<file path="src/rtl/prog_loader.sv">
// Byte-stream program loader for processor Z's instruction RAM.
// Accepts a 16-bit big-endian word count followed by that many 32-bit
// words (MSB first), writes each word through the addr/wEn/wDat port,
// then raises working so the processor can begin fetching.
module prog_loader #(
    parameter int ADDR_W    = 9,
    parameter int DEPTH     = 512,
    parameter int BASE_ADDR = 0
) (
    input  logic              clock,
    input  logic              reset,
    input  logic              start,
    input  logic              byte_valid,
    input  logic [7:0]        byte_data,
    output logic              byte_ready,
    output logic [ADDR_W-1:0] addr,
    output logic              wEn,
    output logic [31:0]       wDat,
    output logic              working,
    output logic              done,
    output logic              error,
    output logic [ADDR_W:0]   word_cnt
);

    localparam logic [2:0] IDLE   = 3'd0;
    localparam logic [2:0] LEN_HI = 3'd1;
    localparam logic [2:0] LEN_LO = 3'd2;
    localparam logic [2:0] BYTES  = 3'd3;
    localparam logic [2:0] WRITE  = 3'd4;
    localparam logic [2:0] RUN    = 3'd5;
    localparam logic [2:0] ERR    = 3'd6;

    localparam logic [ADDR_W-1:0] BASE      = ADDR_W'(BASE_ADDR);
    localparam logic [16:0]       DEPTH_LEN = 17'(DEPTH);

    logic [2:0]  state;
    logic [15:0] wordLen;
    logic [1:0]  byteIdx;
    logic        xfer;
    logic [16:0] lenFull;
    logic        lastWord;

    // A byte moves only when the stream offers it and the loader is gathering.
    assign xfer = byte_valid & byte_ready;

    // Full header value as it will be once the low byte lands in LEN_LO.
    assign lenFull = {1'b0, wordLen[15:8], byte_data};

    // The word being written in WRITE is the last one of the program.
    assign lastWord = (32'(word_cnt) + 32'd1) == 32'(wordLen);

    // Output decode from the registered state only; byte_ready never looks at byte_valid.
    always_comb begin
        // NOTE: every output gets a default first so no path can leave one unassigned and infer a latch.
        byte_ready = 1'b0;
        wEn        = 1'b0;
        working    = 1'b0;
        error      = 1'b0;
        case (state)
            LEN_HI, LEN_LO, BYTES: byte_ready = 1'b1;
            WRITE:                 wEn        = 1'b1;
            RUN:                   working    = 1'b1;
            ERR:                   error      = 1'b1;
            default:               ;
        endcase
    end

    // Load sequencer: header capture, word assembly, RAM write and address/count advance.
    always_ff @(posedge clock or posedge reset) begin
        // NOTE: non-blocking assignments so every register samples pre-edge values, matching the hardware.
        if (reset) begin
            state    <= IDLE;
            addr     <= BASE;
            wDat     <= '0;
            word_cnt <= '0;
            done     <= 1'b0;
            wordLen  <= '0;
            byteIdx  <= '0;
        end else begin
            done <= 1'b0;
            case (state)
                // Only a start leaves the parked states; a reload always restarts at BASE.
                IDLE, RUN, ERR: begin
                    if (start) begin
                        state    <= LEN_HI;
                        addr     <= BASE;
                        word_cnt <= '0;
                    end
                end
                LEN_HI: begin
                    if (xfer) begin
                        wordLen[15:8] <= byte_data;
                        state         <= LEN_LO;
                    end
                end
                LEN_LO: begin
                    if (xfer) begin
                        wordLen[7:0] <= byte_data;
                        byteIdx      <= '0;
                        if (lenFull == 17'd0 || lenFull > DEPTH_LEN) begin
                            state <= ERR;
                        end else begin
                            state <= BYTES;
                        end
                    end
                end
                BYTES: begin
                    if (xfer) begin
                        wDat    <= {wDat[23:0], byte_data};
                        byteIdx <= byteIdx + 2'd1;
                        if (byteIdx == 2'd3) begin
                            state <= WRITE;
                        end
                    end
                end
                // wEn is high for this one cycle; advance only after the RAM has captured the word.
                WRITE: begin
                    addr     <= addr + ADDR_W'(1);
                    word_cnt <= word_cnt + (ADDR_W + 1)'(1);
                    byteIdx  <= '0;
                    if (lastWord) begin
                        state <= RUN;
                        done  <= 1'b1;
                    end else begin
                        state <= BYTES;
                    end
                end
                default: state <= IDLE;
            endcase
        end
    end

endmodule

</file>
<file path="config.mk">
export PLATFORM = ihp-sg13g2
export DESIGN_NAME = prog_loader
export DESIGN_NICKNAME = d
export VERILOG_FILES = /design/src/rtl/prog_loader.sv
export SDC_FILE = /design/constraint.sdc
export NUM_CORES = 1
export LEC_CHECK = 0
export BUFFER_PORTS_ARGS = -buffer_cell sg13g2_buf_2
export CAP_MARGIN = 25
export CORE_MARGIN = 20
export CORE_UTILIZATION = 48
export CTS_BUF_LIST = sg13g2_buf_2
export DETAILED_ROUTE_END_ITERATION = 7
export GPL_TIMING_DRIVEN = 0
export PLACE_DENSITY = 0.76
export SLEW_MARGIN = 20
export SYNTH_ARGS = -nofsm -noshare
export SYNTH_HDL_FRONTEND = slang
export SYNTH_SLANG_ARGS = --single-unit
</file>
<file path="constraint.sdc">
create_clock -name clock -period 4.25 [get_ports clock]
set_clock_uncertainty 0.2 [all_clocks]
set_input_delay 0.425 -clock clock [delete_from_list [all_inputs] [get_ports clock]]
set_output_delay 0.425 -clock clock [all_outputs]
set_load 0.02 [all_outputs]
</file>
# After elaboration in Yosys (flattened, before gate mapping)
# Cells that the tools add are included.
# op_classes
n_addsub,4
multipliers,0
div,0
n_lt_le_gt_ge,1
eq_ne,13
shift,0
mux,21
bitwise,1
n_reduce_logical,13
# ops
operator,n
2-to-1 mux 3 bit,7
case mux 10 bit (2 select lines),1
case mux 9 bit (2 select lines),1
zero test 17 bit,1
equality test 11 x 16 -> 1 bit,1
"> comparator 16 x 10 -> 1 bit, second input constant",1
case mux 3 bit (5 select lines),1
"adder 10 x 1 -> 11 bit, second input constant",1
"adder 10 x 1 -> 10 bit, second input constant",1
2-to-1 mux 10 bit,1
"!= test 2 bit, second input constant",5
"adder 9 x 1 -> 9 bit, second input constant",1
"equality test 3 bit, second input constant",3
2-to-1 mux 9 bit,1
AND reduction 2 bit,4
"equality test 3 x 2 -> 1 bit, second input constant",2
2-to-1 mux 1 bit,6
case mux 2 bit (3 select lines),1
OR reduction 3 bit,2
AND reduction 5 bit,1
2-to-1 mux 2 bit,2
"equality test 3 x 1 -> 1 bit, second input constant",1
zero test 3 bit,1
AND reduction 3 bit,1
other kinds (6),6
# totals
ff_bits,73
latch_bits,0
ramBits,0
romBits,0
input_bits,12
elab_cells,61
memories,0

# Logic depth before layout (Yosys ltp)
# Gate-level depths: netlist (run 1).
# depth
ltp_word,6
depth_mapped,8

# Worst setup path after synthesis (run 1)
# Ideal clock, no wire load.
# synth_path
path_type,reg2reg
startpoint,register word_cnt[0]
endpoint,register state[2]
setup_time_ps,119
arrival_time_ps,1174
t_required_ps,3931
setup_slack_ps,2757
stages_incl_launch_ff,8
period_less_slack_ps,1493
path_cell_list,dfrbpq_1 buf_16 nand4_1 nor3_2 or4_1 nand4_1 and3_1 a21o_1
# synth_via
elab_chain_len,4
# synth_lines
element,line_no,rtl
"start, declared",22,output logic [ADDR_W:0] word_cnt
"start signal, assigned",119,word_cnt <= word_cnt + (ADDR_W + 1)'(1);
adder 10 x 1 -> 11 bit,50,assign lastWord = (32'(word_cnt) + 32'd1) == 32'(wordLen);
equality test 11 x 16 -> 1 bit,50,
2-to-1 mux 3 bit,121,if (lastWord) begin
case mux 3 bit (5 select lines),81,case (state)
"end signal, assigned",85,state <= LEN_HI;
"end signal, assigned",122,state <= RUN;
"end signal, assigned",125,state <= BYTES;
"end, declared",36,logic [2:0] state;
# No other way between the ends.
# A chain may end at the register's enable or synchronous reset.

# Worst setup path after layout (run 1)
# layout_path
startpoint,register state[0]
endpoint,output port wEn
# layout_via
elab_chain_len,2
# layout_lines
element,line_no,rtl
"start signal, assigned",72,state <= IDLE;
"start signal, assigned",85,
"start signal, assigned",93,state <= LEN_LO;
equality test 3 bit,59,case (state)
2-to-1 mux 1 bit,59,
"end, declared",17,"output logic wEn,"
# No other way between the ends.

==> results of run 1 <==
## worst min-delay path, delay by kind of cell
family / cells / cell delay, ns
buffers and inverters: 1 / 0.07
and+or+nand+nor: 1 / 0.04
AOI/OAI and AO/OA: 1 / 0.04
## logic make-up (layout without fill, tap and decap cells)
kind of cell | count (synthesis) | after routing | share of synthesized area
AOI/OAI and AO/OA | 62 | 62 | 0.0914
xor gates and xnor gates | 15 | 15 | 0.0342
buffers and inverters | 23 | 141 | 0.0350
DFF | 73 | 73 | 0.561
muxes | 50 | 50 | 0.142
and+or+nand+nor | 92 | 92 | 0.136
## report_power, final
part	internal [mW]	switching, mW
clock	0.0826	0.148
combinational	0.369	0.394
sequential	1.28	0.122
total	1.73	0.665
## cells in the mapped netlist, drive strengths merged
| library cell | instances |
|---|---|
| mux2 | 50 |
| or2 | 2 |
| o21ai | 39 |
| nand3b | 2 |
| or3 | 1 |
| dfrbpq | 73 |
| nand4 | 7 |
| and4 | 2 |
| buf | 14 |
| nor3 | 9 |
| or4 | 2 |
| xor2 | 5 |
| and3 | 3 |
| inv | 9 |
| nor2b | 3 |
| a22oi | 1 |
| nand3 | 9 |
| a21o | 5 |
| nor2 | 19 |
| a21oi | 17 |
| nand2 | 22 |
| nand2b | 3 |
| and2 | 4 |
| nor4 | 4 |
| xnor2 | 10 |
## flip-flops by register name, summed over array words and instances, names as in the netlist
name and count:
state 3, addr 9, wordLen 16, byteIdx 2, done 1, wDat 32, word_cnt 10
## final cells by class
type / instances / area (um2) / area share
clock inverter: 7 / 38.1 / 0.00517
clock buffer: 17 / 154 / 0.0209
buffer: 14 / 172 / 0.0234
inverter: 9 / 50.8 / 0.00690
sequential: 73 / 3580 / 0.485
multi-input combinational: 219 / 2570 / 0.349
timing repair buffer: 94 / 804 / 0.109
## metrics by stage
stage / area [um2] / power [mW] / utilization / hold slack [ns]
final: 7370 / 2.39 / 0.586 / 0.0834
after global routing: 7370 / 2.52 / 0.586 / 0.0456
after CTS: 7370 / 2.41 / 0.586 / 0.0706
after detailed placement: 7170 / 2.19 / 0.570 / 0.0901
after global placement: 6980 / 2.14 / 0.555 / 0.0839
after floorplan: 6370 / 1.91 / - / 0.0712
## path summary, 6_finish.rpt
check / cells past startpoint / end / startpoint / slack (ns)
setup / recovery: 9 / wEn / state[0]$_DFFE_PP0P_ / 1.69
hold / removal: 3 / wordLen[9]$_DFFE_PP0P_ / byte_data[1] / 0.08
setup reg to reg: 10 / word_cnt[9]$_DFFE_PP0P_ / state[0]$_DFFE_PP0P_ / 2.26
hold reg to reg: 1 / byteIdx[1]$_DFFE_PP0P_ / byteIdx[1]$_DFFE_PP0P_ / 0.10
max in group asynchronous: 5 / wordLen[5]$_DFFE_PP0P_ / reset / 3.12
min in group asynchronous: 4 / wordLen[3]$_DFFE_PP0P_ / reset / 0.43
## layer usage
layer / track usage / part of all wire / up-vias
Metal4: 0 / 0.017 / 6
Metal3: 0.104 / 0.41 / 51
Metal2: 0.190 / 0.57 / 1254
Metal1: - / - / 1401
Metal5: 0 / 0.0025 / -
==> flow_summary.ini, run 1 <==
[synthesis]
synthCells = 315
ys_seq_area_frac = 0.561
synth-seq-cells = 73
yosys-top-cells-area = dfrbpq_1, mux2_1, o21ai_1
syn-num-nets = 327
netlist.area_leader.share = 0.561
ys_types = 32
yosysWarnings = 1
synthesis.area_mm2 = 0.00637
yosys.area.top_type = dfrbpq_1
avgSynthCellArea_um2 = 20.2

[placement]
port_buffers = 67
place.detailed.instances = 409
pre_cts_slack_ns = 2.06
hpwlAfterDp_mm = 9.45
gp_congestion = 0.496

[critical_path]
crit_family = buffers and inverters
cpMaxStageDelayCell = nand2_1
max_stage_delay_ns = 0.27
cp_num_buf_inv = 7
crit_required_ns = 3.62
cp.arrival_ns = 1.93
start_kind = register
cp_common_cell = buf_1
path_cells = buf_4, buf_1, nor2_1, nand2_1, inv_2, buf_1, buf_2, buf_1, buf_2
worstSetupPathType = reg -> out
crit_fanout = 8
critPathCaptureType = output port

[clock_network]
cts_max_level = 4
cts_setup_buffers = 0
clkTransAtPathRegs_ns = 0.06
ctsRootBufferMaster = buf_2
cts_tree = built
cts_sinks = 73
post_cts_resized = 0
numCtsBuffers = 17
insertion_delay_ns = 0.33
holdBufCountCts = 0
cts_buffer_depth = 2

[timing]
rsz0062_at_grt = no
drv_fanout = 1
timing.final.crit_share = 0.602
hold_viol = 0
maxSlewViolCount = 0
setup_ws_ns = 1.69
final-setup-viol-count = 0
tns_ns = 0
max_freq_mhz = 391
tightest_slew_ns = 0.277
maxSlewHeadroom = 0.889
period_needed_ns = 2.56

[status]
status = finished, violations left
violations = max-fanout violations

[power]
peakVddDrop_mv = 2.91
leakage_nw = 364
powerDensity_mw_per_mm2 = 325

[global_routing]
grt_pass1_wl_mm = 19.2
track_usage = 0.0709
grt_max_degree = 17
grt_pass1_vias = 2897
gr-total-overflow = 0
antenna_found_initial = 0

[routing]
routedLengthmetal2_mm = 6.99
antenna_left = 0
wire_per_inst_um = 28.1
drc = 0
drt-total-wl_mm = 12.2
first_pass_iters = 4
num_vias = 2712
dr_wl_metal4_um = 206
vias_per_cell = 6.26
metal3RoutedLength_mm = 4.96
drtIter0Drc = 138

[layout]
layout_commonest_cell = buf_2
final_nets = 440
layout_common_cells = buf_2, dfrbpq_1, mux2_1
final_cells = 433
area_growth_pct = 15.6
fillers = 676
drive_gt1_frac = 0.226
diodes = 0

[flow_run]
cap_violations = 0

[hold_path]
hold_path_class = in -> reg

[die]
boundaryPins = 68
initial_core_util = 0.507
tapCellCount = 0
rows = 29
fp.dieW_um = 155
die_h_um = 155
dieArea_mm2 = 0.0241
coreArea_mm2 = 0.0126
Note: power is estimated with default switching activity, not from simulation.
==> run 2: changes to the inputs <==
- clock period: 4.25 -> 2.6 ns (I/O delays scaled with it)
==> run 2 against run 1 <==
Effect of this change:
- the run still ends with max-fanout violations unresolved
- first-iteration DRC count is 1.4% lower
- via count grew 0.85%
- utilization grew 1.0 points
- critical path depth is the same
- die area unchanged
- worst setup slack got worse by 1.5 ns
- final area up 1.8%
- non-clock buffer count rose by 8
- register-to-register slack got worse by 1.6 ns
==> flow_summary.ini, run 2 (synthesis results as in run 1) <==
[status]
status = finished, violations left
violations = max-fanout violations

[die]
tapCellCount = 0
initial_core_util = 0.507
coreArea_mm2 = 0.0126
rows = 29
dieArea_mm2 = 0.0241
boundaryPins = 68
fp.dieW_um = 155
die_h_um = 155

[routing]
drtIter0Drc = 136
vias_per_cell = 6.20
wire_per_inst_um = 27.8
drc = 0
antenna_left = 0
num_vias = 2735
first_pass_iters = 4
drt-total-wl_mm = 12.3

[timing]
maxSlewHeadroom = 0.889
setup_ws_ns = 0.235
final-setup-viol-count = 0
tns_ns = 0
hold_viol = 0
period_needed_ns = 2.36
timing.final.crit_share = 0.910
tightest_slew_ns = 0.278
maxSlewViolCount = 0
rsz0062_at_grt = no
drv_fanout = 1
max_freq_mhz = 423

[clock_network]
numCtsBuffers = 17
cts_max_level = 4
ctsRootBufferMaster = buf_2
insertion_delay_ns = 0.32
clkTransAtPathRegs_ns = 0.06
cts_buffer_depth = 2
cts_setup_buffers = 0
cts_tree = built
post_cts_resized = 0
cts_sinks = 73

[layout]
diodes = 0
largest_register_ffs = 32
layout_commonest_cell = buf_2
area_growth_pct = 17.7
fin_util = 0.596
top_regs = wDat x32, wordLen x16, word_cnt x10
final_nets = 448
regMostFlops = wDat
layout_common_cells = buf_2, dfrbpq_1, mux2_1
drive_gt1_frac = 0.222

[global_routing]
grt_pass1_vias = 2935
gr-total-overflow = 0
grt_max_degree = 17
antenna_found_initial = 0
track_usage = 0.0714
grt_pass1_wl_mm = 19.3

[critical_path]
cp_num_buf_inv = 7
cp_common_cell = buf_1
crit_family = buffers and inverters
cp.arrival_ns = 1.90
crit_fanout = 8
worstSetupPathType = reg -> out
path_cells = buf_4, buf_1, nor2_1, nand2_1, inv_2, buf_1, buf_2, buf_1, buf_2
max_stage_delay_ns = 0.28
crit_required_ns = 2.14
critPathCaptureType = output port
start_kind = register
cpMaxStageDelayCell = nand2_1

[placement]
gp_congestion = 0.496
pre_cts_slack_ns = 0.570
hpwlAfterDp_mm = 9.45
port_buffers = 67

[power]
power_frac_seq = 0.584
powerDensity_mw_per_mm2 = 523
p_sw_frac = 0.277
p_sw_mw = 1.09
p_clk_frac = 0.096
leakage_nw = 360
intPower_mw = 2.83
peakVddDrop_mv = 4.78
p_comb_frac = 0.320

[hold_path]
hold_path_class = in -> reg

[flow_run]
cap_violations = 0
run 2: changes by cell type in the layout (fill, tap and decap cells not counted), sizes merged:
| cell | previous run | this run |
|---|---|---|
| dlygate4sd3 | 0 | 8 |
run 2: routing by layer:
layer / track usage / wire [um] / part of all wire
Metal2: 0.192 / 6980 / 0.57
Metal3: 0.104 / 4980 / 0.41
Metal4: 0 / 305 / 0.025
Metal5: 0 / 13 / 0.0011
run 2: power groups by stage:
| stage | Sequential (mW) | Combinational [mW] | Clock [mW] |
|---|---|---|---|
| 6_report | 2.29 | 1.25 | 0.378 |
| 5_1_grt | 2.32 | 1.36 | 0.437 |
| 4_1_cts | 2.29 | 1.27 | 0.387 |
| 3_5_place_dp | 2.32 | 1.26 | 0 |
| 3_3_place_gp | 2.31 | 1.19 | 0 |
| 2_1_floorplan | 2.41 | 0.705 | 0 |
run 2: final timing paths:
path | startpoint | end | slack [ns] | cells after the start
setup / recovery | state[0]$_DFFE_PP0P_ | wEn | 0.24 | 9
hold / removal | byte_valid | wordLen[11]$_DFFE_PP0P_ | 0.05 | 4
setup reg to reg | state[0]$_DFFE_PP0P_ | word_cnt[9]$_DFFE_PP0P_ | 0.63 | 10
hold reg to reg | byteIdx[1]$_DFFE_PP0P_ | byteIdx[1]$_DFFE_PP0P_ | 0.10 | 1
max in group asynchronous | reset | wordLen[5]$_DFFE_PP0P_ | 1.63 | 5
min in group asynchronous | reset | wordLen[3]$_DFFE_PP0P_ | 0.26 | 4
run 2: area by class of cell:
type / instances / area (um2)
fillers: 663 / 5080
flip-flops and latches: 73 / 3580
repair buffers: 102 / 934
clock buffers: 17 / 154
multi-input cells: 219 / 2570
clock inverters: 7 / 38.1
plain buffers: 14 / 172
inverters: 9 / 50.8
run 2: worst reg2reg max path, stage by stage, from the launching register on:
cell,delay [ns]
dfrbpq_1,0.18
buf_4,0.07
buf_1,0.14
nor2_1,0.18
nand2_1,0.28
inv_2,0.08
buf_1,0.19
buf_2,0.14
buf_1,0.17
nand2_1,0.09
o21ai_1,0.11
run 2: repair_timing:
| action | 4_1_cts | 5_1_grt |
|---|---|---|
| endpoints found under the hold margin | 24 | 0 |
| hold buffers | 8 | 0 |
| setup endpoints to repair | 0 | 0 |
run 2: through the flow:
| stage | total power [mW] | cells | hold WS, ns | cell area, um2 |
|---|---|---|---|---|
| 2_1_floorplan | 3.12 | 315 | 0.0712 | 6370 |
| 3_3_place_gp | 3.50 | 382 | 0.0839 | 6980 |
| 3_5_place_dp | 3.58 | 409 | 0.0901 | 7170 |
| 4_1_cts | 3.95 | 441 | 0.0302 | 7500 |
| 5_1_grt | 4.12 | 441 | 0.00503 | 7500 |
| 6_report | 3.92 | 441 | 0.0497 | 7500 |
==> run 3: changes to the inputs <==
- RECOVER_POWER: default -> 50
==> run 3 against run 2 <==
Effect of this change:
- the flow still finishes with violations (max-fanout violations)
- sequential cell count unchanged
- via count shrank 0.44%
- non-clock buffer count is the same
- utilization fell by 0.40 points
- combinational power about the same
- first-iteration DRC count is 10% higher
- global-route usage unchanged
- final area down 0.68%
- die area is the same
- final cell count is the same
- clock power hardly changed
- sequential power about the same
- highest routed layer is now Metal4
==> flow_summary.ini, run 3 (synthesis results as in run 1) <==
[timing]
period_needed_ns = 2.40
maxSlewViolCount = 0
max_freq_mhz = 417
drv_fanout = 1
hold_viol = 0
tns_ns = 0
timing.final.crit_share = 0.923
rsz0062_at_grt = no
tightest_slew_ns = 0.277
hold_ws_ns = 0.0501
maxSlewHeadroom = 0.889
final-setup-viol-count = 0

[global_routing]
grt_pass1_vias = 2935
grt_max_degree = 17
gr-total-overflow = 0
antenna_found_initial = 0
grt_pass1_wl_mm = 19.3
track_usage = 0.0714

[routing]
wire_per_inst_um = 27.8
antenna_left = 0
metal3RoutedLength_mm = 4.96
first_pass_iters = 4
drc = 0
num_vias = 2723
drt-total-wl_mm = 12.3
vias_per_cell = 6.17
dr_wl_metal4_um = 232
routedLengthmetal2_mm = 7.07
drtIter0Drc = 150

[clock_network]
cts_buffer_depth = 2
cts_setup_buffers = 0
insertion_delay_ns = 0.33
clkTransAtPathRegs_ns = 0.06
cts_max_level = 4
cts_sinks = 73
numCtsBuffers = 17
cts_tree = built
post_cts_resized = 0
ctsRootBufferMaster = buf_2

[layout]
final_nets = 448
top_regs = wDat x32, wordLen x16, word_cnt x10
area_growth_pct = 16.9
regMostFlops = wDat
fillers = 677
layout_commonest_cell = dfrbpq_1
largest_register_ffs = 32
final_cells = 441
layout_common_cells = dfrbpq_1, buf_1, buf_2
diodes = 0
finalInstanceArea_mm2 = 0.00745
drive_gt1_frac = 0.159

[critical_path]
critPathCaptureType = output port
reg2regPathDepth = 10
worstSetupPathType = reg -> out
rr_startpoint = state[0]$_DFFE_PP0P_
reg2reg_slack_ns = 0.60
cp-endpoint = wEn
crit_required_ns = 2.14
worst_r2r_endpoint = word_cnt[9]$_DFFE_PP0P_
crit_fanout = 8
start_kind = register
cp.arrival_ns = 1.94
crit_start = state[0]$_DFFE_PP0P_

[die]
initial_core_util = 0.507
rows = 29
fp.dieW_um = 155
tapCellCount = 0
boundaryPins = 68
dieArea_mm2 = 0.0241
die_h_um = 155
coreArea_mm2 = 0.0126

[placement]
placed_cell_area_mm2 = 0.00717
place.detailed.instances = 409
gp_congestion = 0.496
port_buffers = 67
hpwlAfterDp_mm = 9.45

[power]
powerDensity_mw_per_mm2 = 522
peakVddDrop_mv = 4.76
leakage_nw = 358

[status]
violations = max-fanout violations
status = finished, violations left

[hold_path]
hold_path_class = in -> reg

[flow_run]
cap_violations = 0
==> run 3: worst min-delay path by stage <==
| stage | from | end | cells after the start |
|---|---|---|---|
| 2_1_floorplan | byteIdx[1]$_DFFE_PP0P_ | byteIdx[1]$_DFFE_PP0P_ | 1 |
| 3_3_place_gp | byteIdx[1]$_DFFE_PP0P_ | byteIdx[1]$_DFFE_PP0P_ | 1 |
| 3_5_place_dp | byteIdx[1]$_DFFE_PP0P_ | byteIdx[1]$_DFFE_PP0P_ | 1 |
| 4_1_cts | byte_valid | wordLen[11]$_DFFE_PP0P_ | 4 |
| 5_1_grt | byte_valid | wordLen[11]$_DFFE_PP0P_ | 4 |
| 6_report | byte_valid | wordLen[11]$_DFFE_PP0P_ | 4 |
==> run 3: stage by stage <==
| stage | power [mW] | worst slack (ns) | utilization |
|---|---|---|---|
| after floorplan | 3.12 | 0.661 | - |
| after global placement | 3.50 | 0.166 | 0.555 |
| after detailed placement | 3.58 | 0.570 | 0.570 |
| after CTS | 3.95 | 0.202 | 0.596 |
| after global routing | 4.09 | 0.0104 | 0.592 |
| final | 3.89 | 0.200 | 0.592 |
==> run 3: report_power, final <==
group	switching (mW)	total (mW)	internal, mW
registers	0.197	2.29	2.09
logic	0.646	1.22	0.575
clock network	0.243	0.378	0.135
==> run 3: routing by layer <==
| metal | part of all wire | track usage | vias up |
|---|---|---|---|
| Metal5 | 0 | 0 | - |
| Metal4 | 0.019 | 0 | 0 |
| Metal3 | 0.40 | 0.104 | 46 |
| Metal2 | 0.58 | 0.192 | 1257 |
| Metal1 | - | - | 1420 |
==> run 3: repair_timing <==
item | 4_1_cts | 5_1_grt
hold buffers | 8 | 0
endpoints found under the hold margin | 24 | 0
endpoints found under the setup margin | 0 | 0
==> run 3: critical path: stages, from the launching register on <==
cell      delay, ns
dfrbpq_1       0.18
buf_4          0.07
buf_1          0.14
nor2_1         0.18
nand2_1        0.28
inv_2          0.08
buf_1          0.22
buf_2          0.15
buf_1          0.17
buf_2          0.15
==> run 3: area by class of cell <==
type                       count  area (um2)  share of cell area
clock buffer                  17         154              0.0207
buffer                        14         172              0.0231
sequential                    73        3580               0.480
clock inverter                 7        38.1             0.00512
inverter                       9        50.8             0.00682
timing repair buffer         102         884               0.119
multi-input combinational    219        2570               0.345
